===== config.mk =====
export PLATFORM = ihp-sg13g2
export DESIGN_NAME = pc_sequencer
export DESIGN_NICKNAME = d
export VERILOG_FILES = /design/src/rtl/pc_sequencer.sv
export SDC_FILE = /design/constraint.sdc
export NUM_CORES = 1
export LEC_CHECK = 0
export BUFFER_PORTS_ARGS = -buffer_cell sg13g2_buf_2
export CAP_MARGIN = 20
export CORE_UTILIZATION = 55
export CTS_CLUSTER_SIZE = 6
export DETAILED_ROUTE_END_ITERATION = 8
export GPL_TIMING_DRIVEN = 1
export PLACE_DENSITY = 0.9
export SETUP_SLACK_MARGIN = 0.3
export SYNTH_ARGS = -nofsm -noshare
export SYNTH_HDL_FRONTEND = slang
export SYNTH_SLANG_ARGS = --single-unit
export TNS_END_PERCENT = 30

===== constraint.sdc =====
create_clock -name clk -period 3.7 [get_ports clk]
set_clock_uncertainty 0.15 [all_clocks]
set_input_delay 0.185 -clock clk [delete_from_list [all_inputs] [get_ports clk]]
set_output_delay 0.185 -clock clk [all_outputs]
set_load 0.01 [all_outputs]

===== src/rtl/pc_sequencer.sv =====
// Program counter and run control (IDLE/RUN/PAUSE/HALT) for the single-cycle core.
// Latency: cpu_en is combinational, so a commit happens at the same edge; pc, state, count and cause are registered.
// Backpressure: none; pause and step throttle commits, and HALT stops them until start.
module pc_sequencer #(
    parameter logic [31:0] RESET_PC    = 32'h0000_0000,
    parameter logic [31:0] END_PC      = 32'hFFFF_FFFC,
    parameter int          COUNT_W     = 32,
    parameter bit          ALIGN_CHECK = 1'b1
) (
    input  logic               clk,
    input  logic               rst_n,
    input  logic               start,
    input  logic               pause,
    input  logic               step,
    input  logic [31:0]        next_pc,
    output logic [31:0]        pc,
    output logic               cpu_en,
    output logic               halted,
    output logic [1:0]         run_state,
    output logic [COUNT_W-1:0] instr_count,
    output logic [1:0]         halt_cause
);

    typedef enum logic [1:0] {
        ST_IDLE  = 2'b00,
        ST_RUN   = 2'b01,
        ST_PAUSE = 2'b10,
        ST_HALT  = 2'b11
    } state_t;

    localparam logic [1:0] CAUSE_NONE  = 2'b00;
    localparam logic [1:0] CAUSE_LOOP  = 2'b01;
    localparam logic [1:0] CAUSE_END   = 2'b10;
    localparam logic [1:0] CAUSE_ALIGN = 2'b11;

    state_t             state_q, state_d;
    logic [31:0]        pc_q, pc_d;
    logic [COUNT_W-1:0] count_q, count_d;
    logic [1:0]         cause_q, cause_d;
    logic               commit;

    // Commit enable: every RUN cycle, or a PAUSE cycle with step held.
    assign commit = rst_n & ((state_q == ST_RUN) | ((state_q == ST_PAUSE) & step));

    // Next-state logic: halt checks on a commit take priority over all run-control inputs.
    always_comb begin
        state_d = state_q;
        pc_d    = pc_q;
        count_d = count_q;
        cause_d = cause_q;
        if (commit) begin
            // Retired count saturates rather than wrapping.
            if (count_q != {COUNT_W{1'b1}}) begin
                count_d = count_q + 1'b1;
            end
            if (ALIGN_CHECK && (next_pc[1:0] != 2'b00)) begin
                state_d = ST_HALT;
                cause_d = CAUSE_ALIGN;
            end else if (next_pc == pc_q) begin
                state_d = ST_HALT;
                cause_d = CAUSE_LOOP;
            end else if (pc_q == END_PC) begin
                pc_d    = next_pc;
                state_d = ST_HALT;
                cause_d = CAUSE_END;
            end else begin
                pc_d = next_pc;
                if ((state_q == ST_RUN) && pause) begin
                    state_d = ST_PAUSE;
                end else if ((state_q == ST_PAUSE) && start) begin
                    state_d = ST_RUN;
                end
            end
        end else begin
            unique case (state_q)
                ST_IDLE: begin
                    if (start) begin
                        state_d = ST_RUN;
                        count_d = '0;
                    end
                end
                ST_PAUSE: begin
                    if (start) begin
                        state_d = ST_RUN;
                    end
                end
                ST_HALT: begin
                    // Restart reloads the program from the top.
                    if (start) begin
                        state_d = ST_RUN;
                        pc_d    = RESET_PC;
                        count_d = '0;
                        cause_d = CAUSE_NONE;
                    end
                end
                default: begin
                    state_d = state_q;
                end
            endcase
        end
    end

    // State registers with synchronous active-low reset.
    always_ff @(posedge clk) begin
        if (!rst_n) begin
            state_q <= ST_IDLE;
            pc_q    <= RESET_PC;
            count_q <= '0;
            cause_q <= CAUSE_NONE;
        end else begin
            state_q <= state_d;
            pc_q    <= pc_d;
            count_q <= count_d;
            cause_q <= cause_d;
        end
    end

    assign pc          = pc_q;
    assign cpu_en      = commit;
    assign run_state   = state_q;
    assign halted      = (state_q == ST_HALT);
    assign instr_count = count_q;
    assign halt_cause  = cause_q;

endmodule


* Word-level counts from Yosys, hierarchy flattened
Cells that the tools add are included.
** Word-level totals
- Flip-flop bits (word level) :: 68
- Bits in latches :: 0
- Bits in writable memories :: 0
- ROM bits :: 0
- Input bits :: 37
- Output and inout port bits :: 70
- Logic and storage cells :: 55
- Memories :: 0
** Cells by class
- $add $sub $neg :: 1
- $mul :: 0
- Divide/modulo/power cells :: 0
- $lt $le $gt $ge :: 0
- Eq/ne operators :: 11
- Shifts and indexed selects :: 0
- Muxes and demuxes :: 22
- Bitwise operators :: 3
- Reductions and logical operators :: 14
** Operator list (count)
- 32-bit two-way mux :: 8
- 32-bit by 1-bit adder with 32-bit output, second input constant :: 1
- 32-bit == test :: 1
- 32-bit == test, second input constant :: 1
- 32-bit != test, second input constant :: 1
- 2-bit two-way mux :: 14
- 2-bit nonzero test :: 5
- 3-bit AND reduction :: 3
- 6-bit by 1-bit != test with 1-bit output, second input constant :: 1
- 2-bit == test, second input constant :: 2
- 2-bit != test, second input constant :: 2
- 4-bit by 1-bit != test with 1-bit output, second input constant :: 1
- 4-bit AND reduction :: 1
- 3-bit OR reduction :: 1
- 1-bit AND :: 2
- 2-bit by 1-bit == test with 1-bit output, second input constant :: 1
- 1-bit logical AND :: 2
- 2-bit zero test :: 1
- 2-bit by 1-bit != test with 1-bit output, second input constant :: 1
- 2-bit OR reduction :: 1
- 1-bit OR :: 1

* Logic depth before layout (Yosys ltp)
Gate-level depths: netlist (run 1).
- Depth in word-level cells :: 8
- Depth in mapped cells :: 9
- Depth with buffers taken out :: 6

* Least setup slack after synthesis (run 1)
Ideal clock, no wire load.
- Path kind :: reg-to-reg
- Start point :: register count_q[0], in the netlist instr_count[0]
- End point :: register count_q[17], in the netlist instr_count[17]
- Setup time :: 0.138 ns
- Data arrival time :: 1.251 ns
- Required time :: 3.412 ns
- Slack :: 2.161 ns
- Stages on the path, launching flop included :: 10
- Path buffers :: 4
- Period minus slack after synthesis :: 1.539 ns
- Path through :: dfrbpq_1 buf_4 nand3_1 buf_4 or4_1 buf_2 nor3_2 a21oi_2 buf_8 a221oi_1
** Between the ends
- Cells in the longest elaborated chain, start to end :: 3
- Elaborated cells on any way between the ends :: 6
- Those cells by class :: add/sub (1); eq/ne (2); mux (2); reduce/logical (1)
** Ends and longest elaborated chain
- start, declared :: RTL line 38 : logic [COUNT_W-1:0] count_q, count_d;
- start signal, assigned :: RTL line 113 : count_q <= count_d;
- 32-bit by 1-bit adder with 32-bit output or 32-bit != test (tied branches) :: RTL line 54, 53
- 32-bit two-way mux or 2-bit by 1-bit != test with 1-bit output (tied branches)
- 32-bit two-way mux or 3-bit AND reduction (tied branches)
Parallel ways exist; a longest one is shown, timed or not. The select of a mux whose other input is x is not followed.
A chain may end at the register's enable or synchronous reset.

* Final worst setup path (run 1)
- Start point :: input next_pc[21]
- End point :: register pc_q[24], in the netlist pc[24]
** Between the ends
- Cells in the longest elaborated chain, start to end :: 3
** Ends and longest elaborated chain
- start, declared :: RTL line 15 : input logic [31:0] next_pc,
- 32-bit == test :: RTL line 59 : end else if (next_pc == pc_q) begin
- 2-bit != test (no source line)
- 4-bit AND reduction (no source line)
- end signal, assigned :: RTL line 112 : pc_q <= pc_d;
- end, declared :: RTL line 37 : logic [31:0] pc_q, pc_d;
No other way between the ends.

==> impl_metrics.csv, run 1 <==
group,metric,value,unit
grt,grt_first_pass_wirelength,31200,µm
worst_setup_path,endpoint,"pc[24]",
cells_and_area,area_delta_synth_final,29.1,%
sta,slew_headroom,79.2,%
route,wl_per_cell,27.8,µm
worst_setup_path,worstSetupEndpointType,"register",
worst_setup_path,arrival,2.35,ns
floorplan,core-area,0.0141,mm²
route,drtAntennaViolNets,0,
cells_and_area,fillers,593,
floorplan,die_w,155,µm
sta,worst_pin_slew,0.521,ns
power,p_switching,0.000392,W
power,switching_share,20.9,%
power,power_frac_seq,56.5,%
floorplan,tapCellCount,0,
synthesis,syn_inst,498,
worst_setup_path,required,3.77,ns
sta,fanout_violations,1,
cells_and_area,nNetsFinal,754,
status,status,"complete, but fails checks",
synthesis,yosysWarnings,1,
clocking,cts_tree,"done",
sta,rsz0062_at_grt,"false",
worst_setup_path,setup.worst_path.start_class,"primary input",
synthesis,yosysSeqAreaShare,41.8,%
synthesis,ys_top_cells_by_count,"dfrbpq_1 (68), and2_1 (41), mux2_1 (38), and3_1 (34), nand4_1 (33)",
cells_and_area,multiInputGateArea,0.00410,mm²
status,violations,"max-fanout violations",
job,drv_cap,0,
sta,final_hold_viol_count,0,
clocking,clk_path_buf_depth,2,
cells_and_area,seq_area,0.00333,mm²
worst_setup_path,setup.worst_path.class,"in -> reg",
grt,grt_usage,11.5,%
clocking,insertion_delay,0.34,ns
sta,setup_tns,0,ns
floorplan,row_count,31,
sta,setup_viol,0,
clocking,clk_pin_slew,0.03,ns
sta,fin_crit_sh,61.6,%
sta,worst_slack,1.42,ns
route,via_per_inst,6.28,
synthesis,ys.flop_type,"dfrbpq_1",
route,dr.first_iter.drc_count,412,
placed_design,hpwlAfterDp,14300,µm
worst_setup_path,regToRegSetupSlack,1.46,ns
power,power.total,0.00188,W
placed_design,gp_congestion,0.577,
cells_and_area,fin_cells,727,
power,power_density,182,mW/mm²
power,p_leak,312,nW
grt,grt_pass1_vias,4411,
worst_setup_path,reg2reg_to,"pc[24]",
placed_design,pre_cts_ws,1.50,ns
floorplan,dieArea,0.0241,mm²
sta,maxSlewViolCount,0,
route,vias,4567,
synthesis,synth_cell_type_count,33,
synthesis,yosysMostFrequentCell,"dfrbpq_1",
route,routed_wl,20200,µm
synthesis,synth_top_area_cell,"dfrbpq_1",
route,dr.pass1.iters,5,
grt,grt-ovfl-total,0,
cells_and_area,diodes,0,
synthesis,synth_seq_cells,68,
worst_hold_path,hold_class,"in -> reg",
power,combPwrFrac,13.5,%
floorplan,fp.dieH,155,µm
worst_setup_path,cp_max_fo,8,
worst_setup_path,reg2reg_depth,7,
synthesis,syn_area,0.00797,mm²
worst_setup_path,reg2reg_from,"pc[21]",
grt,antenna_found_initial,0,
route,drc,0,
synthesis,ys_top_cells_by_area,"dfrbpq_1 (42%), mux2_1 (8.7%), xnor2_1 (5.8%), and3_1 (5.4%), and2_1 (4.7%)",
clocking,cts_resized,0,
power,clkPwrFrac,30.0,%
synthesis,netlist.area_leader.share,41.8,%
clocking,h-tree-depth,4,
sta,fin_crit,2.28,ns
clocking,cts_buffers,17,
floorplan,initial_core_util,56.7,%
power,ir_drop,0.00497,V
clocking,cts_root_buf,"buf_4",
power,intPower,0.00148,W
floorplan,pin_count,107,
sta,fmax,0.439,GHz
placed_design,dp.cells,664,
cells_and_area,drive_above_1_share,17.9,%
placed_design,io_buffers,106,
clocking,cts.sinks,68,
synthesis,syn_avg_cell_area,16.0,µm²
grt,grt_max_degree,17,
worst_setup_path,critical_path.startpoint,"next_pc[21]",
-- layer usage --
| metal | global-route usage [%] | vias up | wire, µm |
|---|---|---|---|
| Metal5 | 0 | - | 6 |
| Metal2 | 30.7 | 2063 | 10600 |
| Metal3 | 15.7 | 292 | 7760 |
| Metal1 | - | 2208 | - |
| Metal4 | 1.55 | 4 | 1830 |
-- metrics by stage --
| step | util, % | area [µm²] | hold slack (ns) |
|---|---|---|---|
| after floorplan | - | 8460 | 0.145 |
| after global placement | 66.0 | 9280 | 0.156 |
| after detailed placement | 66.0 | 9280 | 0.171 |
| after CTS | 73.2 | 10300 | 0.0182 |
| after global routing | 73.2 | 10300 | 0.0264 |
| final | 73.2 | 10300 | 0.0422 |
-- area by class of cell --
type | count | area share, %
inverter | 26 | 1.38
tie | 68 | 4.80
clock buffer | 17 | 3.81
timing repair buffer | 174 | 17.1
sequential | 68 | 32.4
multi-input combinational | 362 | 39.9
clock inverter | 12 | 0.635
-- worst max-delay path, cell delays in order --
cell	delay, ns
dlygate4sd3_1	0.36
buf_2	0.09
xnor2_1	0.11
nand4_1	0.21
nor4_1	0.41
a221oi_1	0.32
buf_1	0.24
buf_1	0.24
mux2_1	0.18
-- cell usage in the layout (no fill, tap or decap) --
master	netlist	layout
a21o_1	1	1
a21oi_1	29	29
a21oi_2	1	1
a221oi_1	11	11
a22oi_1	8	8
and2_1	41	41
and3_1	34	34
and4_1	3	3
buf_1	23	34
buf_2	9	106
buf_4	8	1
buf_8	1	16
dfrbpq_1	68	68
dlygate4sd3_1	0	34
inv_1	26	38
mux2_1	38	38
nand2_1	27	27
nand2_2	1	1
nand2b_1	4	4
nand3_1	16	16
nand3b_1	3	3
nand4_1	33	33
nor2_1	16	16
nor2b_1	4	4
nor3_1	5	5
nor3_2	3	3
nor4_1	16	16
nor4_2	1	1
o21ai_1	29	29
or2_1	3	3
or3_2	1	1
or4_1	2	2
tiehi	1	68
xnor2_1	32	32
-- flip-flops by register name, summed over array words and instances, names as in the netlist --
name         flops
instr_count     32
halt_cause       2
run_state        2
pc              32
-- kinds of logic after synthesis --
kind of cell	count (synthesis)	synth area share, %
XOR/XNOR	32	5.83
multiplexers	38	8.65
other	1	0.0911
AND/OR/NAND/NOR	213	26.9
AO/OA/AOI/OAI	79	10.0
flip-flops	68	41.8
buffers and inverters	67	6.65
-- power by group through the flow --
stage | logic [W] | clock network [W] | registers (W)
6_report | 0.000254 | 0.000562 | 0.00106
5_1_grt | 0.000276 | 0.000602 | 0.00106
4_1_cts | 0.000245 | 0.000559 | 0.00106
3_5_place_dp | 0.000219 | 0 | 0.00107
3_3_place_gp | 0.000211 | 0 | 0.00107
2_1_floorplan | 0.000149 | 0 | 0.00106
-- worst min-delay path by stage --
stage | slack (ns) | from | to | depth (start not counted)
after detailed placement | 0.17 | pc[0] | pc[0] | 2
after global routing | 0.03 | start | run_state[0] | 4
final | 0.04 | start | run_state[0] | 4
after global placement | 0.16 | halt_cause[0] | halt_cause[0] | 2
after floorplan | 0.14 | halt_cause[0] | halt_cause[0] | 2
after CTS | 0.02 | start | run_state[0] | 4
-- what timing repair did --
item	in CTS	in global routing
hold buffers	34	0
setup buffers	0	0
endpoints found under the hold margin	34	0
(Power assumes the default switching activity.)
==> run 2: changes to the inputs <==
==> constraint.sdc (replaced) <==
create_clock -name clk -period 2.1 [get_ports clk]
set_clock_uncertainty 0.15 [all_clocks]
set_input_delay 0.105 -clock clk [delete_from_list [all_inputs] [get_ports clk]]
set_output_delay 0.105 -clock clk [all_outputs]
set_load 0.01 [all_outputs]
==> impl_metrics.csv, run 2 (synthesis gave the netlist of run 1 again) <==
group,metric,value,unit
cells_and_area,diodes,0,
floorplan,fp.dieH,155,µm
power,p_switching,0.000705,W
status,violations,"max-fanout violations",
job,drv_cap,0,
route,wl_per_cell,29.2,µm
placed_design,hpwlAfterDp,14400,µm
clocking,clk_pin_slew,0.03,ns
sta,rsz0062_at_grt,"true",
power,combPwrFrac,13.9,%
route,dr.pass1.iters,4,
floorplan,pin_count,107,
placed_design,io_buffers,106,
power,clkPwrFrac,29.8,%
clocking,cts_buffers,17,
route,vias,4877,
floorplan,tapCellCount,0,
sta,fmax,0.556,GHz
power,ir_drop,0.00518,V
worst_setup_path,setup.worst_path.class,"reg -> reg",
route,drtAntennaViolNets,0,
worst_setup_path,setup.worst_path.start_class,"register",
floorplan,die_w,155,µm
sta,slew_headroom,83.2,%
clocking,insertion_delay,0.34,ns
sta,final_hold_viol_count,0,
grt,grt_max_degree,17,
cells_and_area,layout_commonest_cell,"buf_2",
power,intPower,0.00262,W
clocking,clk_path_buf_depth,2,
worst_setup_path,cp_max_fo,6,
grt,grt_usage,12.2,%
cells_and_area,area_delta_synth_final,31.9,%
worst_setup_path,required,2.16,ns
power,power.total,0.00333,W
status,status,"complete, but fails checks",
floorplan,row_count,31,
cells_and_area,drive_above_1_share,18.5,%
sta,fin_crit,1.80,ns
placed_design,dp.cells,669,
worst_setup_path,worstSetupEndpointType,"register",
grt,antenna_found_initial,0,
grt,grt_pass1_vias,4714,
route,routed_wl,21800,µm
cells_and_area,nNetsFinal,774,
worst_hold_path,hold_class,"reg -> reg",
cells_and_area,multiInputGateArea,0.00412,mm²
grt,grt_first_pass_wirelength,33100,µm
power,p_leak,299,nW
placed_design,gp_congestion,0.577,
sta,fin_crit_sh,85.7,%
floorplan,dieArea,0.0241,mm²
cells_and_area,seq_area,0.00333,mm²
route,drc,0,
power,power_density,317,mW/mm²
clocking,cts_tree,"done",
grt,grt-ovfl-total,0,
worst_setup_path,arrival,1.86,ns
sta,maxSlewViolCount,0,
clocking,h-tree-depth,4,
sta,worst_pin_slew,0.420,ns
clocking,cts.sinks,68,
route,via_per_inst,6.53,
sta,setup_viol,0,
power,power_frac_seq,56.2,%
cells_and_area,layout_common_cells,"buf_2 (110), dfrbpq_1 (68), tiehi (68), buf_1 (45), and2_1 (41)",
floorplan,core-area,0.0141,mm²
cells_and_area,fillers,592,
floorplan,initial_core_util,56.7,%
cells_and_area,fin_cells,747,
clocking,cts_root_buf,"buf_4",
sta,setup_tns,0,ns
sta,fanout_violations,1,
route,dr.first_iter.drc_count,527,
power,switching_share,21.2,%
[run 2: changes by cell type in the layout (fill, tap and decap cells not counted), sizes merged]
| cell | change |
|---|---|
| buf | +16 |
| dlygate4sd3 | +4 |
[run 2: power groups by stage]
stage / combinational [W] / sequential [W] / clock, W
6_report: 0.000464 / 0.00187 / 0.000993
3_3_place_gp: 0.000373 / 0.00188 / 0
2_1_floorplan: 0.000263 / 0.00188 / 0
5_1_grt: 0.000501 / 0.00188 / 0.00106
3_5_place_dp: 0.000384 / 0.00189 / 0
4_1_cts: 0.000437 / 0.00187 / 0.000985
[run 2: timing repair]
action	in CTS	in global routing
setup endpoints to repair	32	56
pin swaps	1	5
hold endpoints to repair	38	0
hold buffers	38	0
gates resized for setup	0	3
setup buffers	2	9
[run 2: final cells by class]
| type | instances | area share [%] |
|---|---|---|
| clock buffers | 17 | 3.73 |
| clock inverters | 12 | 0.622 |
| inverters | 26 | 1.36 |
| multi-input cells | 362 | 39.2 |
| flip-flops and latches | 68 | 31.7 |
| tie cells | 68 | 4.70 |
| repair buffers | 194 | 18.6 |
[run 2: routing by layer]
layer	track usage (%)	up-vias	wire, µm
Metal3	16.5	346	8360
Metal5	0	-	0
Metal2	32.9	2278	11200
Metal1	-	2253	-
Metal4	1.34	0	2240
[run 2: critical path, stage by stage, from the launching register on]
cell      delay (ns)
dfrbpq_1        0.24
xnor2_1         0.13
nand4_1         0.21
nor4_2          0.27
a221oi_1        0.17
buf_1           0.15
buf_1           0.18
mux2_1          0.18
[run 2: path summary, 6_finish.rpt]
kind                         from         endpoint  slack [ns]  depth (start not counted)
hold / removal    instr_count[31]  instr_count[31]        0.18                          2
setup reg to reg           pc[10]            pc[4]        0.30                          7
setup / recovery           pc[10]            pc[4]        0.30                          7
hold reg to reg   instr_count[31]  instr_count[31]        0.18                          2
[run 2: per-stage QoR]
step	setup WS [ns]	util [%]	cell area (µm²)	hold slack, ns
3_3_place_gp	0.205	66.2	9320	0.157
5_1_grt	0.240	74.7	10500	0.207
4_1_cts	0.274	74.1	10400	0.114
2_1_floorplan	0.561	-	8460	0.0970
3_5_place_dp	0.204	66.2	9320	0.163
6_report	0.301	74.7	10500	0.184
==> run 3: changes to the inputs <==
--- a/config.mk
+++ b/config.mk
@@ -7,11 +7,14 @@
 export LEC_CHECK = 0
 export BUFFER_PORTS_ARGS = -buffer_cell sg13g2_buf_2
 export CAP_MARGIN = 20
-export CORE_UTILIZATION = 55
+export CELL_PAD_IN_SITES_DETAIL_PLACEMENT = 0
+export CELL_PAD_IN_SITES_GLOBAL_PLACEMENT = 1
+export CORE_UTILIZATION = 45
+export CTS_BUF_LIST = sg13g2_buf_4
 export CTS_CLUSTER_SIZE = 6
 export DETAILED_ROUTE_END_ITERATION = 8
 export GPL_TIMING_DRIVEN = 1
-export PLACE_DENSITY = 0.9
+export PLACE_DENSITY_LB_ADDON = 0.1
 export SETUP_SLACK_MARGIN = 0.3
 export SYNTH_ARGS = -nofsm -noshare
 export SYNTH_HDL_FRONTEND = slang
==> impl_metrics.csv, run 3 (synthesis gave the netlist of run 1 again) <==
group,metric,value,unit
route,drc,0,
floorplan,die_w,168,µm
floorplan,row_count,34,
route,routed_wl,19000,µm
clocking,h-tree-depth,4,
route,wl_per_cell,25.1,µm
grt,grt_first_pass_wirelength,29300,µm
grt,grt_max_degree,17,
worst_setup_path,arrival,1.68,ns
placed_design,io_buffers,106,
sta,rsz0062_at_grt,"true",
route,dr_wl_metal4,549,µm
power,p_leak,462,nW
grt,grt_pass1_vias,4277,
placed_design,hpwlAfterDp,15000,µm
route,routed.top_layer,"Metal4",
sta,fanout_violations,1,
cells_and_area,nNetsFinal,783,
worst_setup_path,cp_slowest_cell,"or4_1",
route,wl_metal2,10900,µm
floorplan,fp.dieH,168,µm
cells_and_area,fillers,940,
worst_setup_path,crit_chain,"nand3_1 > buf_1 > or4_1 > nor3_2 > a21oi_2 > buf_2 > a221oi_1",
cells_and_area,area_delta_synth_final,31.0,%
floorplan,dieArea,0.0282,mm²
sta,slew_headroom,84.2,%
worst_setup_path,required,2.10,ns
clocking,clk_pin_slew,0.05,ns
power,switching_share,20.8,%
sta,maxSlewViolCount,0,
clocking,cts_buffers,17,
status,status,"complete, but fails checks",
status,violations,"max-fanout violations",
power,combPwrFrac,15.3,%
sta,final_hold_viol_count,0,
route,vias,4316,
sta,whs,0.0547,ns
power,power_density,284,mW/mm²
sta,worst_pin_slew,0.397,ns
job,drv_cap,0,
sta,fin_crit_sh,80.3,%
worst_setup_path,setup.worst_path.class,"reg -> reg",
route,via_per_inst,5.71,
worst_setup_path,slowest_delay,0.30,ns
floorplan,tapCellCount,0,
worst_setup_path,setup.worst_path.start_class,"register",
power,p_switching,0.000616,W
placed_design,gp_congestion,0.535,
grt,grt-ovfl-total,0,
floorplan,core-area,0.0170,mm²
route,drtAntennaViolNets,0,
floorplan,initial_core_util,46.8,%
clocking,cts_root_buf,"buf_4",
worst_setup_path,cp_max_fo,8,
floorplan,pin_count,107,
power,intPower,0.00235,W
sta,setup_viol,0,
worst_setup_path,worstSetupEndpointType,"register",
grt,grt_usage,9.16,%
cells_and_area,diodes,0,
clocking,cts.sinks,68,
power,clkPwrFrac,21.9,%
worst_hold_path,hold_class,"in -> reg",
sta,fin_crit,1.69,ns
route,wl_metal3,7550,µm
power,power_frac_seq,62.8,%
sta,setup_tns,0,ns
grt,antenna_found_initial,0,
clocking,insertion_delay,0.29,ns
sta,fmax,0.593,GHz
cells_and_area,layout_commonest_cell,"buf_2",
cells_and_area,drive_above_1_share,18.9,%
power,ir_drop,0.00418,V
route,dr.first_iter.drc_count,254,
clocking,clk_path_buf_depth,2,
cells_and_area,final_util,61.3,%
cells_and_area,layout_common_cells,"buf_2 (111), dfrbpq_1 (68), tiehi (68), buf_1 (51), and2_1 (41)",
clocking,cts_tree,"done",
route,dr.pass1.iters,4,
-- run 3: cell types whose count changed in the layout (fill, tap and decap cells not counted), moves of 2 or more --
cell,before,now
buf_8,16,3
buf_1,45,51
dlygate4sd3_1,38,34
buf_4,2,21
nor4_1,14,16
nor4_2,3,1
-- run 3: layout make-up --
| cell class | instances | area, µm² | area share, % |
|---|---|---|---|
| clock buffers | 17 | 247 | 2.36 |
| clock inverters | 12 | 65.3 | 0.626 |
| inverters | 26 | 142 | 1.36 |
| multi-input cells | 362 | 4100 | 39.3 |
| flip-flops and latches | 68 | 3330 | 31.9 |
| tie cells | 68 | 494 | 4.73 |
| repair buffers | 203 | 2060 | 19.7 |
-- run 3: worst paths after layout --
path	to	slack, ns	depth (start not counted)	from
setup / recovery	instr_count[22]	0.41	7	instr_count[0]
hold / removal	halt_cause[1]	0.05	4	next_pc[0]
setup reg to reg	instr_count[22]	0.41	7	instr_count[0]
hold reg to reg	instr_count[31]	0.18	2	instr_count[30]
-- run 3: routing by layer --
| layer | vias up | track usage (%) |
|---|---|---|
| Metal1 | 2265 | - |
| Metal2 | 1947 | 25.3 |
| Metal3 | 104 | 12.8 |
| Metal4 | 0 | 0.0969 |
| Metal5 | - | 0 |
-- run 3: repair_timing --
action | 4_1_cts | 5_1_grt
hold buffers | 34 | 0
hold endpoints to repair | 36 | 0
setup buffers | 4 | 14
pin swaps | 5 | 7
gates resized for setup | 0 | 2
endpoints found under the setup margin | 37 | 18
-- run 3: critical path: cells and delay by family, from the launching register on --
family                 cells  cell delay (ns)
buffers and inverters      2             0.26
and+or+nand+nor            3             0.60
DFF                        1             0.27
AOI/OAI and AO/OA          2             0.27
-- run 3: through the flow --
stage,total power (W),cell area (µm²),worst slack [ns],instances
after CTS,0.00298,10300,0.301,742
after global routing,0.00309,10400,0.289,756
after global placement,0.00228,9420,0.267,675
after detailed placement,0.00229,9420,0.244,675
after floorplan,0.00214,8460,0.561,565
final,0.00296,10400,0.413,756
-- run 3: power groups by stage --
| stage | Clock (W) | Sequential (W) | Combinational [W] |
|---|---|---|---|
| after floorplan | 0 | 0.00188 | 0.000263 |
| after global placement | 0 | 0.00188 | 0.000400 |
| after detailed placement | 0 | 0.00188 | 0.000404 |
| after CTS | 0.000670 | 0.00186 | 0.000447 |
| after global routing | 0.000734 | 0.00187 | 0.000496 |
| final | 0.000650 | 0.00186 | 0.000453 |
